[src/rtl/cpu_ctrl_pkg.sv]
// cpu_ctrl_pkg: states, opcodes, ALU codes, IR field positions and control word for the sequencer
package cpu_ctrl_pkg;

    typedef logic [3:0] state_t;

    localparam state_t S_RESET = 4'd0;
    localparam state_t S_T0    = 4'd1;
    localparam state_t S_T1    = 4'd2;
    localparam state_t S_T2    = 4'd3;
    localparam state_t S_T3    = 4'd4;
    localparam state_t S_T4    = 4'd5;
    localparam state_t S_T5    = 4'd6;
    localparam state_t S_T6    = 4'd7;
    localparam state_t S_T7    = 4'd8;
    localparam state_t S_HALT  = 4'd9;

    typedef enum logic [3:0] {
        CL_RTYPE, CL_IMM, CL_MULDIV, CL_LD, CL_ST, CL_MFHI, CL_MFLO, CL_NOP, CL_HALT
    } cls_e;

    localparam logic [4:0] OP_ADD  = 5'd0;
    localparam logic [4:0] OP_SUB  = 5'd1;
    localparam logic [4:0] OP_AND  = 5'd2;
    localparam logic [4:0] OP_OR   = 5'd3;
    localparam logic [4:0] OP_SHR  = 5'd4;
    localparam logic [4:0] OP_SHL  = 5'd5;
    localparam logic [4:0] OP_ROR  = 5'd6;
    localparam logic [4:0] OP_ROL  = 5'd7;
    localparam logic [4:0] OP_ADDI = 5'd8;
    localparam logic [4:0] OP_ANDI = 5'd9;
    localparam logic [4:0] OP_ORI  = 5'd10;
    localparam logic [4:0] OP_LD   = 5'd11;
    localparam logic [4:0] OP_ST   = 5'd12;
    localparam logic [4:0] OP_MUL  = 5'd13;
    localparam logic [4:0] OP_DIV  = 5'd14;
    localparam logic [4:0] OP_MFHI = 5'd15;
    localparam logic [4:0] OP_MFLO = 5'd16;
    localparam logic [4:0] OP_NOP  = 5'd17;
    localparam logic [4:0] OP_HALT = 5'd31;

    localparam logic [3:0] ALU_ADD = 4'd0;
    localparam logic [3:0] ALU_SUB = 4'd1;
    localparam logic [3:0] ALU_AND = 4'd2;
    localparam logic [3:0] ALU_OR  = 4'd3;
    localparam logic [3:0] ALU_SHR = 4'd4;
    localparam logic [3:0] ALU_SHL = 4'd5;
    localparam logic [3:0] ALU_ROR = 4'd6;
    localparam logic [3:0] ALU_ROL = 4'd7;
    localparam logic [3:0] ALU_MUL = 4'd8;
    localparam logic [3:0] ALU_DIV = 4'd9;

    localparam int OP_LSB = 27;
    localparam int RA_LSB = 23;
    localparam int RB_LSB = 19;
    localparam int RC_LSB = 15;

    typedef struct packed {
        logic [3:0] reg_sel;
        logic [3:0] alu_select;
        logic       rin;
        logic       rout;
        logic       pc_out;
        logic       inc_pc;
        logic       ir_in;
        logic       mar_in;
        logic       mdr_in;
        logic       mdr_out;
        logic       mdr_read;
        logic       y_in;
        logic       z_in;
        logic       zlow_out;
        logic       zhigh_out;
        logic       hi_in;
        logic       hi_out;
        logic       lo_in;
        logic       lo_out;
        logic       c_out;
        logic       mem_read;
        logic       mem_write;
    } ctrl_t;

endpackage

[src/rtl/control_sequencer_if.sv]
// control_sequencer_if: IR/memory inputs and datapath control outputs of the sequencer
interface control_sequencer_if;
    logic [31:0] ir;
    logic        mem_done;
    logic [3:0]  reg_sel;
    logic        rin, rout;
    logic        pc_out, inc_pc, ir_in, mar_in;
    logic        mdr_in, mdr_out, mdr_read;
    logic        y_in, z_in, zlow_out, zhigh_out, hi_in, hi_out, lo_in, lo_out, c_out;
    logic [3:0]  alu_select;
    logic        mem_read, mem_write;
    logic        run, mem_err;

    modport master (
        input  ir, mem_done,
        output reg_sel, rin, rout, pc_out, inc_pc, ir_in, mar_in, mdr_in, mdr_out, mdr_read,
               y_in, z_in, zlow_out, zhigh_out, hi_in, hi_out, lo_in, lo_out, c_out,
               alu_select, mem_read, mem_write, run, mem_err
    );

    modport slave (
        output ir, mem_done,
        input  reg_sel, rin, rout, pc_out, inc_pc, ir_in, mar_in, mdr_in, mdr_out, mdr_read,
               y_in, z_in, zlow_out, zhigh_out, hi_in, hi_out, lo_in, lo_out, c_out,
               alu_select, mem_read, mem_write, run, mem_err
    );
endinterface

[src/rtl/ctrl_decode.sv]
// ctrl_decode: maps an opcode to its execute class and ALU operation
module ctrl_decode
    import cpu_ctrl_pkg::*;
(
    input  logic [4:0] opcode,
    output cls_e       cls,
    output logic [3:0] alu_sel
);

    always_comb begin
        cls = CL_NOP;
        alu_sel = ALU_ADD;
        case (opcode)
            OP_ADDI: cls = CL_IMM;
            OP_ANDI: begin cls = CL_IMM; alu_sel = ALU_AND; end
            OP_ORI:  begin cls = CL_IMM; alu_sel = ALU_OR; end
            OP_LD:   cls = CL_LD;
            OP_ST:   cls = CL_ST;
            OP_MUL:  begin cls = CL_MULDIV; alu_sel = ALU_MUL; end
            OP_DIV:  begin cls = CL_MULDIV; alu_sel = ALU_DIV; end
            OP_MFHI: cls = CL_MFHI;
            OP_MFLO: cls = CL_MFLO;
            OP_HALT: cls = CL_HALT;
            default: if (opcode <= OP_ROL) begin cls = CL_RTYPE; alu_sel = opcode[3:0]; end
        endcase
    end

endmodule

[src/rtl/control_sequencer.sv]
// control_sequencer: multi-cycle Moore control FSM with memory-wait timeout for the bus datapath
module control_sequencer
    import cpu_ctrl_pkg::*;
#(
    parameter int MEM_WAIT_MAX = 255
)(
    input  logic                clock,
    input  logic                clear,
    control_sequencer_if.master bus
);

    state_t     state_q, state_d;
    logic [7:0] wait_q, wait_d;
    logic       mem_err_q, mem_err_d;
    cls_e       cls;
    logic [3:0] alu_sel, ra, rb, rc;
    logic       waiting, timeout, ir_unused;
    ctrl_t      c;

    assign ra = bus.ir[RA_LSB +: 4];
    assign rb = bus.ir[RB_LSB +: 4];
    assign rc = bus.ir[RC_LSB +: 4];
    assign ir_unused = ^bus.ir[RC_LSB-1:0];

    ctrl_decode u_decode (
        .opcode  (bus.ir[OP_LSB +: 5]),
        .cls     (cls),
        .alu_sel (alu_sel)
    );

    // Only these phases listen to mem_done; a phase gets MEM_WAIT_MAX+1 cycles before faulting
    assign waiting = state_q == S_T1 || (state_q == S_T6 && cls == CL_LD) || (state_q == S_T7 && cls == CL_ST);
    assign timeout = waiting && !bus.mem_done && wait_q == 8'(MEM_WAIT_MAX);
    assign wait_d = (waiting && !bus.mem_done && !timeout) ? wait_q + 8'd1 : 8'd0;
    assign mem_err_d = mem_err_q | timeout;

    always_comb begin
        state_d = state_q;
        case (state_q)
            S_RESET: state_d = S_T0;
            S_T0:    state_d = S_T1;
            S_T1:    state_d = bus.mem_done ? S_T2 : S_T1;
            S_T2:    state_d = S_T3;
            S_T3:    state_d = cls == CL_HALT ? S_HALT : (cls inside {CL_MFHI, CL_MFLO, CL_NOP}) ? S_T0 : S_T4;
            S_T4:    state_d = S_T5;
            S_T5:    state_d = (cls inside {CL_RTYPE, CL_IMM}) ? S_T0 : S_T6;
            S_T6:    state_d = cls == CL_MULDIV ? S_T0 : (cls == CL_LD && !bus.mem_done) ? S_T6 : S_T7;
            S_T7:    state_d = (cls == CL_ST && !bus.mem_done) ? S_T7 : S_T0;
            default: state_d = S_HALT;
        endcase
        if (timeout) state_d = S_HALT;
    end

    always_ff @(posedge clock) begin
        if (clear) begin
            state_q <= S_RESET;
            wait_q <= '0;
            mem_err_q <= 1'b0;
        end else begin
            state_q <= state_d;
            wait_q <= wait_d;
            mem_err_q <= mem_err_d;
        end
    end

    always_comb begin
        c = '0;
        case (state_q)
            S_T0: begin c.pc_out = 1'b1; c.mar_in = 1'b1; c.inc_pc = 1'b1; end
            S_T1: begin c.mem_read = 1'b1; c.mdr_read = 1'b1; c.mdr_in = 1'b1; end
            S_T2: begin c.mdr_out = 1'b1; c.ir_in = 1'b1; end
            S_T3: case (cls)
                CL_RTYPE, CL_IMM, CL_LD, CL_ST: begin c.rout = 1'b1; c.reg_sel = rb; c.y_in = 1'b1; end
                CL_MULDIV: begin c.rout = 1'b1; c.reg_sel = ra; c.y_in = 1'b1; end
                CL_MFHI:   begin c.hi_out = 1'b1; c.rin = 1'b1; c.reg_sel = ra; end
                CL_MFLO:   begin c.lo_out = 1'b1; c.rin = 1'b1; c.reg_sel = ra; end
                default: ;
            endcase
            S_T4: begin
                c.alu_select = alu_sel;
                c.z_in = 1'b1;
                c.rout = cls inside {CL_RTYPE, CL_MULDIV};
                c.c_out = cls inside {CL_IMM, CL_LD, CL_ST};
                c.reg_sel = cls == CL_RTYPE ? rc : cls == CL_MULDIV ? rb : 4'd0;
            end
            S_T5: begin
                c.zlow_out = 1'b1;
                c.rin = cls inside {CL_RTYPE, CL_IMM};
                c.reg_sel = c.rin ? ra : 4'd0;
                c.lo_in = cls == CL_MULDIV;
                c.mar_in = cls inside {CL_LD, CL_ST};
            end
            S_T6: case (cls)
                CL_MULDIV: begin c.zhigh_out = 1'b1; c.hi_in = 1'b1; end
                CL_LD:     begin c.mem_read = 1'b1; c.mdr_read = 1'b1; c.mdr_in = 1'b1; end
                CL_ST:     begin c.rout = 1'b1; c.reg_sel = ra; c.mdr_in = 1'b1; end
                default: ;
            endcase
            S_T7: case (cls)
                CL_LD: begin c.mdr_out = 1'b1; c.rin = 1'b1; c.reg_sel = ra; end
                CL_ST: c.mem_write = 1'b1;
                default: ;
            endcase
            default: ;
        endcase
    end

    assign bus.reg_sel    = c.reg_sel;
    assign bus.alu_select = c.alu_select;
    assign bus.rin        = c.rin;
    assign bus.rout       = c.rout;
    assign bus.pc_out     = c.pc_out;
    assign bus.inc_pc     = c.inc_pc;
    assign bus.ir_in      = c.ir_in;
    assign bus.mar_in     = c.mar_in;
    assign bus.mdr_in     = c.mdr_in;
    assign bus.mdr_out    = c.mdr_out;
    assign bus.mdr_read   = c.mdr_read;
    assign bus.y_in       = c.y_in;
    assign bus.z_in       = c.z_in;
    assign bus.zlow_out   = c.zlow_out;
    assign bus.zhigh_out  = c.zhigh_out;
    assign bus.hi_in      = c.hi_in;
    assign bus.hi_out     = c.hi_out;
    assign bus.lo_in      = c.lo_in;
    assign bus.lo_out     = c.lo_out;
    assign bus.c_out      = c.c_out;
    assign bus.mem_read   = c.mem_read;
    assign bus.mem_write  = c.mem_write;
    assign bus.run        = state_q != S_RESET && state_q != S_HALT;
    assign bus.mem_err    = mem_err_q;

endmodule

[src/flat_wrapper.sv]
// flat-port wrapper written by rule: the top's interface ports become plain ports
module control_sequencer_flat import cpu_ctrl_pkg::*;
#(
    parameter int MEM_WAIT_MAX = 255
)
  (clock, clear, bus_ir, bus_mem_done, bus_reg_sel, bus_rin, bus_rout, bus_pc_out, bus_inc_pc, bus_ir_in, bus_mar_in, bus_mdr_in, bus_mdr_out, bus_mdr_read, bus_y_in, bus_z_in, bus_zlow_out, bus_zhigh_out, bus_hi_in, bus_hi_out, bus_lo_in, bus_lo_out, bus_c_out, bus_alu_select, bus_mem_read, bus_mem_write, bus_run, bus_mem_err);
  control_sequencer_if bus_i ();
  input  logic clock;
  input  logic clear;
  input wire logic [$bits(bus_i.ir)-1:0] bus_ir;
  input wire logic [$bits(bus_i.mem_done)-1:0] bus_mem_done;
  output wire logic [$bits(bus_i.reg_sel)-1:0] bus_reg_sel;
  output wire logic [$bits(bus_i.rin)-1:0] bus_rin;
  output wire logic [$bits(bus_i.rout)-1:0] bus_rout;
  output wire logic [$bits(bus_i.pc_out)-1:0] bus_pc_out;
  output wire logic [$bits(bus_i.inc_pc)-1:0] bus_inc_pc;
  output wire logic [$bits(bus_i.ir_in)-1:0] bus_ir_in;
  output wire logic [$bits(bus_i.mar_in)-1:0] bus_mar_in;
  output wire logic [$bits(bus_i.mdr_in)-1:0] bus_mdr_in;
  output wire logic [$bits(bus_i.mdr_out)-1:0] bus_mdr_out;
  output wire logic [$bits(bus_i.mdr_read)-1:0] bus_mdr_read;
  output wire logic [$bits(bus_i.y_in)-1:0] bus_y_in;
  output wire logic [$bits(bus_i.z_in)-1:0] bus_z_in;
  output wire logic [$bits(bus_i.zlow_out)-1:0] bus_zlow_out;
  output wire logic [$bits(bus_i.zhigh_out)-1:0] bus_zhigh_out;
  output wire logic [$bits(bus_i.hi_in)-1:0] bus_hi_in;
  output wire logic [$bits(bus_i.hi_out)-1:0] bus_hi_out;
  output wire logic [$bits(bus_i.lo_in)-1:0] bus_lo_in;
  output wire logic [$bits(bus_i.lo_out)-1:0] bus_lo_out;
  output wire logic [$bits(bus_i.c_out)-1:0] bus_c_out;
  output wire logic [$bits(bus_i.alu_select)-1:0] bus_alu_select;
  output wire logic [$bits(bus_i.mem_read)-1:0] bus_mem_read;
  output wire logic [$bits(bus_i.mem_write)-1:0] bus_mem_write;
  output wire logic [$bits(bus_i.run)-1:0] bus_run;
  output wire logic [$bits(bus_i.mem_err)-1:0] bus_mem_err;
  assign bus_i.ir = bus_ir;
  assign bus_i.mem_done = bus_mem_done;
  assign bus_reg_sel = bus_i.reg_sel;
  assign bus_rin = bus_i.rin;
  assign bus_rout = bus_i.rout;
  assign bus_pc_out = bus_i.pc_out;
  assign bus_inc_pc = bus_i.inc_pc;
  assign bus_ir_in = bus_i.ir_in;
  assign bus_mar_in = bus_i.mar_in;
  assign bus_mdr_in = bus_i.mdr_in;
  assign bus_mdr_out = bus_i.mdr_out;
  assign bus_mdr_read = bus_i.mdr_read;
  assign bus_y_in = bus_i.y_in;
  assign bus_z_in = bus_i.z_in;
  assign bus_zlow_out = bus_i.zlow_out;
  assign bus_zhigh_out = bus_i.zhigh_out;
  assign bus_hi_in = bus_i.hi_in;
  assign bus_hi_out = bus_i.hi_out;
  assign bus_lo_in = bus_i.lo_in;
  assign bus_lo_out = bus_i.lo_out;
  assign bus_c_out = bus_i.c_out;
  assign bus_alu_select = bus_i.alu_select;
  assign bus_mem_read = bus_i.mem_read;
  assign bus_mem_write = bus_i.mem_write;
  assign bus_run = bus_i.run;
  assign bus_mem_err = bus_i.mem_err;
  control_sequencer #(.MEM_WAIT_MAX(MEM_WAIT_MAX)) u_core (.clock(clock), .clear(clear), .bus(bus_i));
endmodule
[config.mk]
export PLATFORM = asap7
export DESIGN_NAME = control_sequencer_flat
export DESIGN_NICKNAME = d
export VERILOG_FILES = /design/src/rtl/cpu_ctrl_pkg.sv /design/src/rtl/control_sequencer_if.sv /design/src/rtl/ctrl_decode.sv /design/src/rtl/control_sequencer.sv /design/src/flat_wrapper.sv
export SDC_FILE = /design/constraint.sdc
export NUM_CORES = 1
export LEC_CHECK = 0
export BUFFER_PORTS_ARGS = -buffer_cell BUFx2_ASAP7_75t_R
export CORE_MARGIN = 1.5
export CORE_UTILIZATION = 30
export CORNER = WC
export CTS_CLUSTER_DIAMETER = 5
export CTS_CLUSTER_SIZE = 40
export DETAILED_ROUTE_END_ITERATION = 8
export SYNTH_ARGS = -nofsm -noshare
export SYNTH_HDL_FRONTEND = slang
export SYNTH_SLANG_ARGS = --single-unit
[constraint.sdc]
# times in ps, capacitances in fF
create_clock -name clock -period 470 [get_ports clock]
set_input_delay 70.5 -clock clock [delete_from_list [all_inputs] [get_ports clock]]
set_output_delay 70.5 -clock clock [all_outputs]
set_load 5 [all_outputs]
==> results of run 1 <==
-- how the worst max path moves through the flow --
stage | from | to | cells past startpoint
floorplan | u_core.state_q[2] | bus_reg_sel[0] | 6
global placement | u_core.state_q[2] | bus_reg_sel[0] | 6
detailed placement | bus_ir[27] | bus_reg_sel[2] | 8
CTS | u_core.state_q[2] | bus_reg_sel[2] | 6
global route | u_core.state_q[2] | bus_reg_sel[1] | 6
finish | u_core.state_q[2] | bus_reg_sel[1] | 6
-- layout make-up --
type | count | area (µm²)
flip-flops and latches | 13 | 3.79
clock buffers | 4 | 0.292
fillers | 296 | 29.8
well taps | 54 | 1.57
multi-input cells | 102 | 11.1
repair buffers | 86 | 6.88
inverters | 18 | 0.831
-- registers in the layout, summed over array words and instances (netlist names) --
register            count
u_core.wait_q           8
u_core.state_q          4
u_core.bus.mem_err      1
-- power groups by stage --
| stage | sequential, mW | combinational [mW] | clock [mW] |
|---|---|---|---|
| 2_1_floorplan | 0.0282 | 0.0197 | 0 |
| 3_3_place_gp | 0.0286 | 0.0260 | 0 |
| 3_5_place_dp | 0.0286 | 0.0261 | 0 |
| 4_1_cts | 0.0276 | 0.0273 | 0.0148 |
| 5_1_grt | 0.0277 | 0.0294 | 0.0159 |
| 6_report | 0.0277 | 0.0281 | 0.0146 |
-- kinds of logic after synthesis --
kind of cell    after synthesis  share of synthesized area, %
xor+xnor                      4                          3.80
compound gates               29                          20.4
flops                        13                          22.4
simple gates                 69                          39.5
buf+inv                      34                          13.8
-- critical path, delay by kind of cell, from the launching register on --
kind            cells  cell delay, ps
flops               1             115
buf+inv             1              32
simple gates        4             186
compound gates      1              74
-- stage by stage --
step                      TNS, ps  util (%)
after floorplan                 0         -
after global placement      -59.0      41.9
after detailed placement    -62.5      41.9
after CTS                    -320      43.7
after global routing         -415      45.1
final                        -321      45.1
-- placed cells by master, fill, tap and decap left out, types with 2 or more instances in the layout --
cell / synthesis / layout
BUFx3: 2 / 14
AND2x2: 14 / 13
OR2x2: 5 / 5
OR5x1: 2 / 2
AOI21x1: 3 / 3
AND2x4: 1 / 2
NAND2x1: 4 / 4
AND4x1: 7 / 5
BUFx2: 9 / 70
AND3x4: 0 / 2
XOR2x2: 3 / 3
OR3x1: 4 / 4
AO222x2: 4 / 4
AND3x2: 1 / 2
INVx2: 1 / 3
AO21x1: 9 / 9
OR4x1: 3 / 3
BUFx6f: 4 / 5
OA21x2: 2 / 2
AND4x2: 5 / 7
NOR2x1: 2 / 2
OA211x2: 3 / 3
AO32x1: 3 / 3
AND3x1: 16 / 13
OAI21x1: 2 / 2
DFFHQNx1: 13 / 13
INVx1: 17 / 15
-- per-layer routing --
layer	routed length, µm	global-route usage [%]
M2	160	9.53
M3	215	9.71
M4	35	2.12
M5	28	2.15
M6	0	0
M7	0	0
-- timing repair --
action	4_1_cts	5_1_grt
pin swaps	4	7
setup buffers	3	3
gates resized for setup	21	19
endpoints found under the setup margin	11	16
==> metrics, run 1 <==
total track usage 4.84%; internal power 0.0470 mW; synth top area cells DFFHQNx1 (22%), AND3x1 (8.3%), AND2x2 (7.2%), AO21x1 (4.7%), INVx1 (4.4%); wire per inst 1.59 µm; Pre-antenna DRT Iters 2; synthesized area 16.9 µm²; # DRC 0; number of antenna-violating nets in the routed design 0; Gate power share 39.9%; Worst setup EP type output port; drt via density 5.98; register bit total from synthesis 13; Unique masters post-synth 36; RR Endpoint u_core.state_q[1]; Die Y 10.5 µm; top_reg_cell synth DFFHQNx1; number of global-route vias before repair 1,548; grt total ovfl 0; clk slew on worst S/H paths 35 ps; crit path time final 541 ps; input/output buffers 49; Worst Skew 4.28 ps; Hold Path End u_core.state_q[3]; routability cong. 0.506; # IOs 65; placed cell areas 22.8 µm²; relative slew slack 71.5%; hold_ws 29.9 ps; cell count after synthesis 149; # hold bufs at CTS 0; Critical Path RT 400 ps; Starting Density 31.1%; Worst Hold Path Cells 2; flop-to-flop setup slack 23 ps; clock share of power 20.8%; hold crit path type input pin to register; worst slew pin tran 91.2 ps; crit path DAT 471 ps; worst slack, placed -15.9 ps; total CTS buffers 3; Row Count 27; Final Hold Vio Count 0; fin crit share 115%; highest achievable clock rate 1850 MHz; clk buf depth 2; clock root cell BUFx2; sequential share of power 39.3%; Slowest cell on crit path DFFHQNx1; die area 110 µm²; CTS H-tree depth 1; count of final setup violators 6; Leakage 401 nW; Setup crit start kind register; Max VDD drop 0.604 mV; asr flop ratio synth 0%; Clock Latency Late Sink 61 ps; Ys Warns 1; Sw Ratio 32.7%; RSZ-0062 raised after global routing true; P&R area growth vs syn 44.9%; Clock Sinks 13; Pwr per Cell Area 2880 nW/µm²; Final Cell Area 24.5 µm²; post-synth net total 184; share of the synthesized area in the top cell type 22.4%; R2R depth 6; via count 1,656; Antenna diodes 0; largest fanout on the critical path 5; largest net degree at the start of global routing 10; total wire length 440 µm; Power, Total 0.0704 mW; layout cell share with drive strength beyond 1 62.8%; hold wc startpoint clear; failing checks negative setup slack; Non-Filler Instances 277; Nets 259; crit path cell chain NOR2x1, AND3x2, AND2x4, OR5x1, AO222x2, BUFx6f; Synth Area per Inst 0.113 µm²; most frequent cell after synthesis INVx1; Core ar. 54.3 µm²; post-synth top area cell DFFHQNx1; RR Startpoint u_core.state_q[2]; Critical Setup Path Class register to output port; HPWL after DPL 367 µm; first-pass GRT wire length 705 µm; Slew Limit Fails 0; DP Cell Count 267; most frequent cells after synthesis INVx1 (17), AND3x1 (16), AND2x2 (14), DFFHQNx1 (13); iteration-0 DRC count of the detailed router 28; CP max stage delay 115 ps; Worst Slack Setup Final -71.1 ps; Sw Pwr 0.0230 mW; CTS tree built; sequential fraction of the synthesis area 22.4%; MaxCap Viol Count 0; Die X 10.5 µm; outcome finished with violations
No activity file was read; power rests on OpenSTA's default activity.
==> run 2: changes to the inputs <==
- CORE_UTILIZATION: 30 -> 48
- PLACE_DENSITY: not set -> 0.82
==> run 2 against run 1 <==
Clock-buffer cell count unchanged. Utilization up 25 points. Maximum frequency up 1.9%. Sequential share of layout area up 0.68 points. The run still ends with negative setup slack unresolved. Global-route usage up 1.9 points. Critical path depth unchanged. Clock skew about the same. Die area down 28%. Critical path type unchanged. Combinational power up 2%. Cell area down 4.2%.
==> metrics, run 2 (synthesis gave the netlist of run 1 again) <==
total track usage 6.73%; worst slew pin tran 80.2 ps; Pwr per Cell Area 3030 nW/µm²; flop-to-flop setup slack 28 ps; R2R depth 7; Power, Total 0.0709 mW; total wire length 449 µm; crit path DAT 461 ps; crit path cell chain NOR2x1, AND3x2, AND2x2, OR5x1, AO222x2, BUFx6f; hold crit path type input pin to register; Max VDD drop 2.76 mV; Reg area 3.79 µm²; placed cell areas 21.9 µm²; Clock Latency Late Sink 61 ps; clock root cell BUFx2; worst slack, placed -12.1 ps; number of antenna-violating nets in the routed design 0; via count 1,691; CTS tree built; Worst setup EP type output port; drt via density 6.53; crit path time final 531 ps; Worst Skew 4.25 ps; Antenna diodes 0; RR Endpoint u_core.state_q[1]; max FFs per register 8; HPWL after DPL 356 µm; largest fanout on the critical path 4; largest net degree at the start of global routing 11; Row Count 21; area of the multi-input gates 10.9 µm²; routability cong. 0.523; Util after Layout 70.2%; CTS H-tree depth 1; most common cell after layout, fill and taps aside BUFx2; outcome finished with violations; Clock Sinks 13; setup TNS -297 ps; Nets 253; Slowest cell on crit path DFFHQNx1; CP max stage delay 105 ps; Setup crit start kind register; Non-Filler Instances 259; hold wc startpoint clear; Slew Limit Fails 0; Pre-antenna DRT Iters 2; CP endpoint bus_reg_sel[1]; Largest Register u_core.wait_q; Starting Density 50.6%; Core ar. 33.4 µm²; die area 79.8 µm²; P&R area growth vs syn 38.7%; RSZ-0062 raised after global routing true; grt total ovfl 0; Die Y 8.93 µm; RR Startpoint u_core.state_q[2]; first-pass GRT wire length 698 µm; Critical Path RT 400 ps; clk slew on worst S/H paths 36 ps; total CTS buffers 3; Leakage 378 nW; commonest cells after routing, fill and taps aside BUFx2 (67), INVx1 (16), AND2x2 (14), AND3x1 (14), DFFHQNx1 (13); Final Hold Vio Count 0; Worst Slack Setup Final -61.2 ps; Die X 8.93 µm; clk buf depth 2; wire per inst 1.73 µm; highest achievable clock rate 1880 MHz; relative slew slack 74.9%; failing checks negative setup slack; # IOs 65; fin crit share 113%; MaxCap Viol Count 0; hold_ws 28.2 ps; # hold bufs at CTS 0; filler cell count 158; crit path from u_core.state_q[2]; Final Cell Area 23.4 µm²; iteration-0 DRC count of the detailed router 28; # DRC 0; DP Cell Count 247; Critical Setup Path Class register to output port; number of global-route vias before repair 1,634; count of final setup violators 6; layout cell share with drive strength beyond 1 61.3%; input/output buffers 49
[run 2: cell types whose count changed in the layout (fill, tap and decap cells not counted), sizes merged]
cell / previous run / this run
BUF: 90 / 84
[run 2: layout make-up]
cell class,count,area share (%)
Multi-Input combinational cell,102,46.7
Timing Repair Buffer,80,27.2
Sequential cell,13,16.2
Tap cell,42,5.22
Inverter,18,3.48
Clock buffer,4,1.24
[run 2: timing repair]
item                                    CTS  global route
gates resized for setup                  21            11
pin swaps                                 2             4
cloned                                    0             0
setup buffers                             3             7
endpoints found under the setup margin    7             8
[run 2: per-layer routing]
layer	GRT usage (%)	vias to the layer above	routed length (µm)
M3	14.4	116	232
M7	0	-	0
M6	0	0	0
M2	12.0	872	133
M5	3.80	0	36
M4	2.65	39	46
M1	-	664	-
[run 2: worst min-delay path by stage]
stage	to	slack, ps	cells past startpoint
global placement	u_core.bus.mem_err	79	1
CTS	u_core.bus.mem_err	27	2
finish	u_core.bus.mem_err	28	2
floorplan	u_core.bus.mem_err	62	1
detailed placement	u_core.bus.mem_err	80	1
global route	u_core.state_q[3]	27	2
[run 2: critical path: cells and delay by family (launching register included)]
| family | cells | cell delay [ps] |
|---|---|---|
| AOI/OAI and AO/OA | 1 | 73 |
| buffers and inverters | 1 | 32 |
| DFF | 1 | 105 |
| and+or+nand+nor | 4 | 187 |
[run 2: power breakdown]
group | internal, mW | switching [mW] | leakage, nW | total [mW]
combinational | 0.0137 | 0.0145 | 341 | 0.0286
sequential | 0.0267 | 0.000851 | 33.3 | 0.0276
clock | 0.00671 | 0.00807 | 3.77 | 0.0148
total | 0.0472 | 0.0234 | 378 | 0.0709
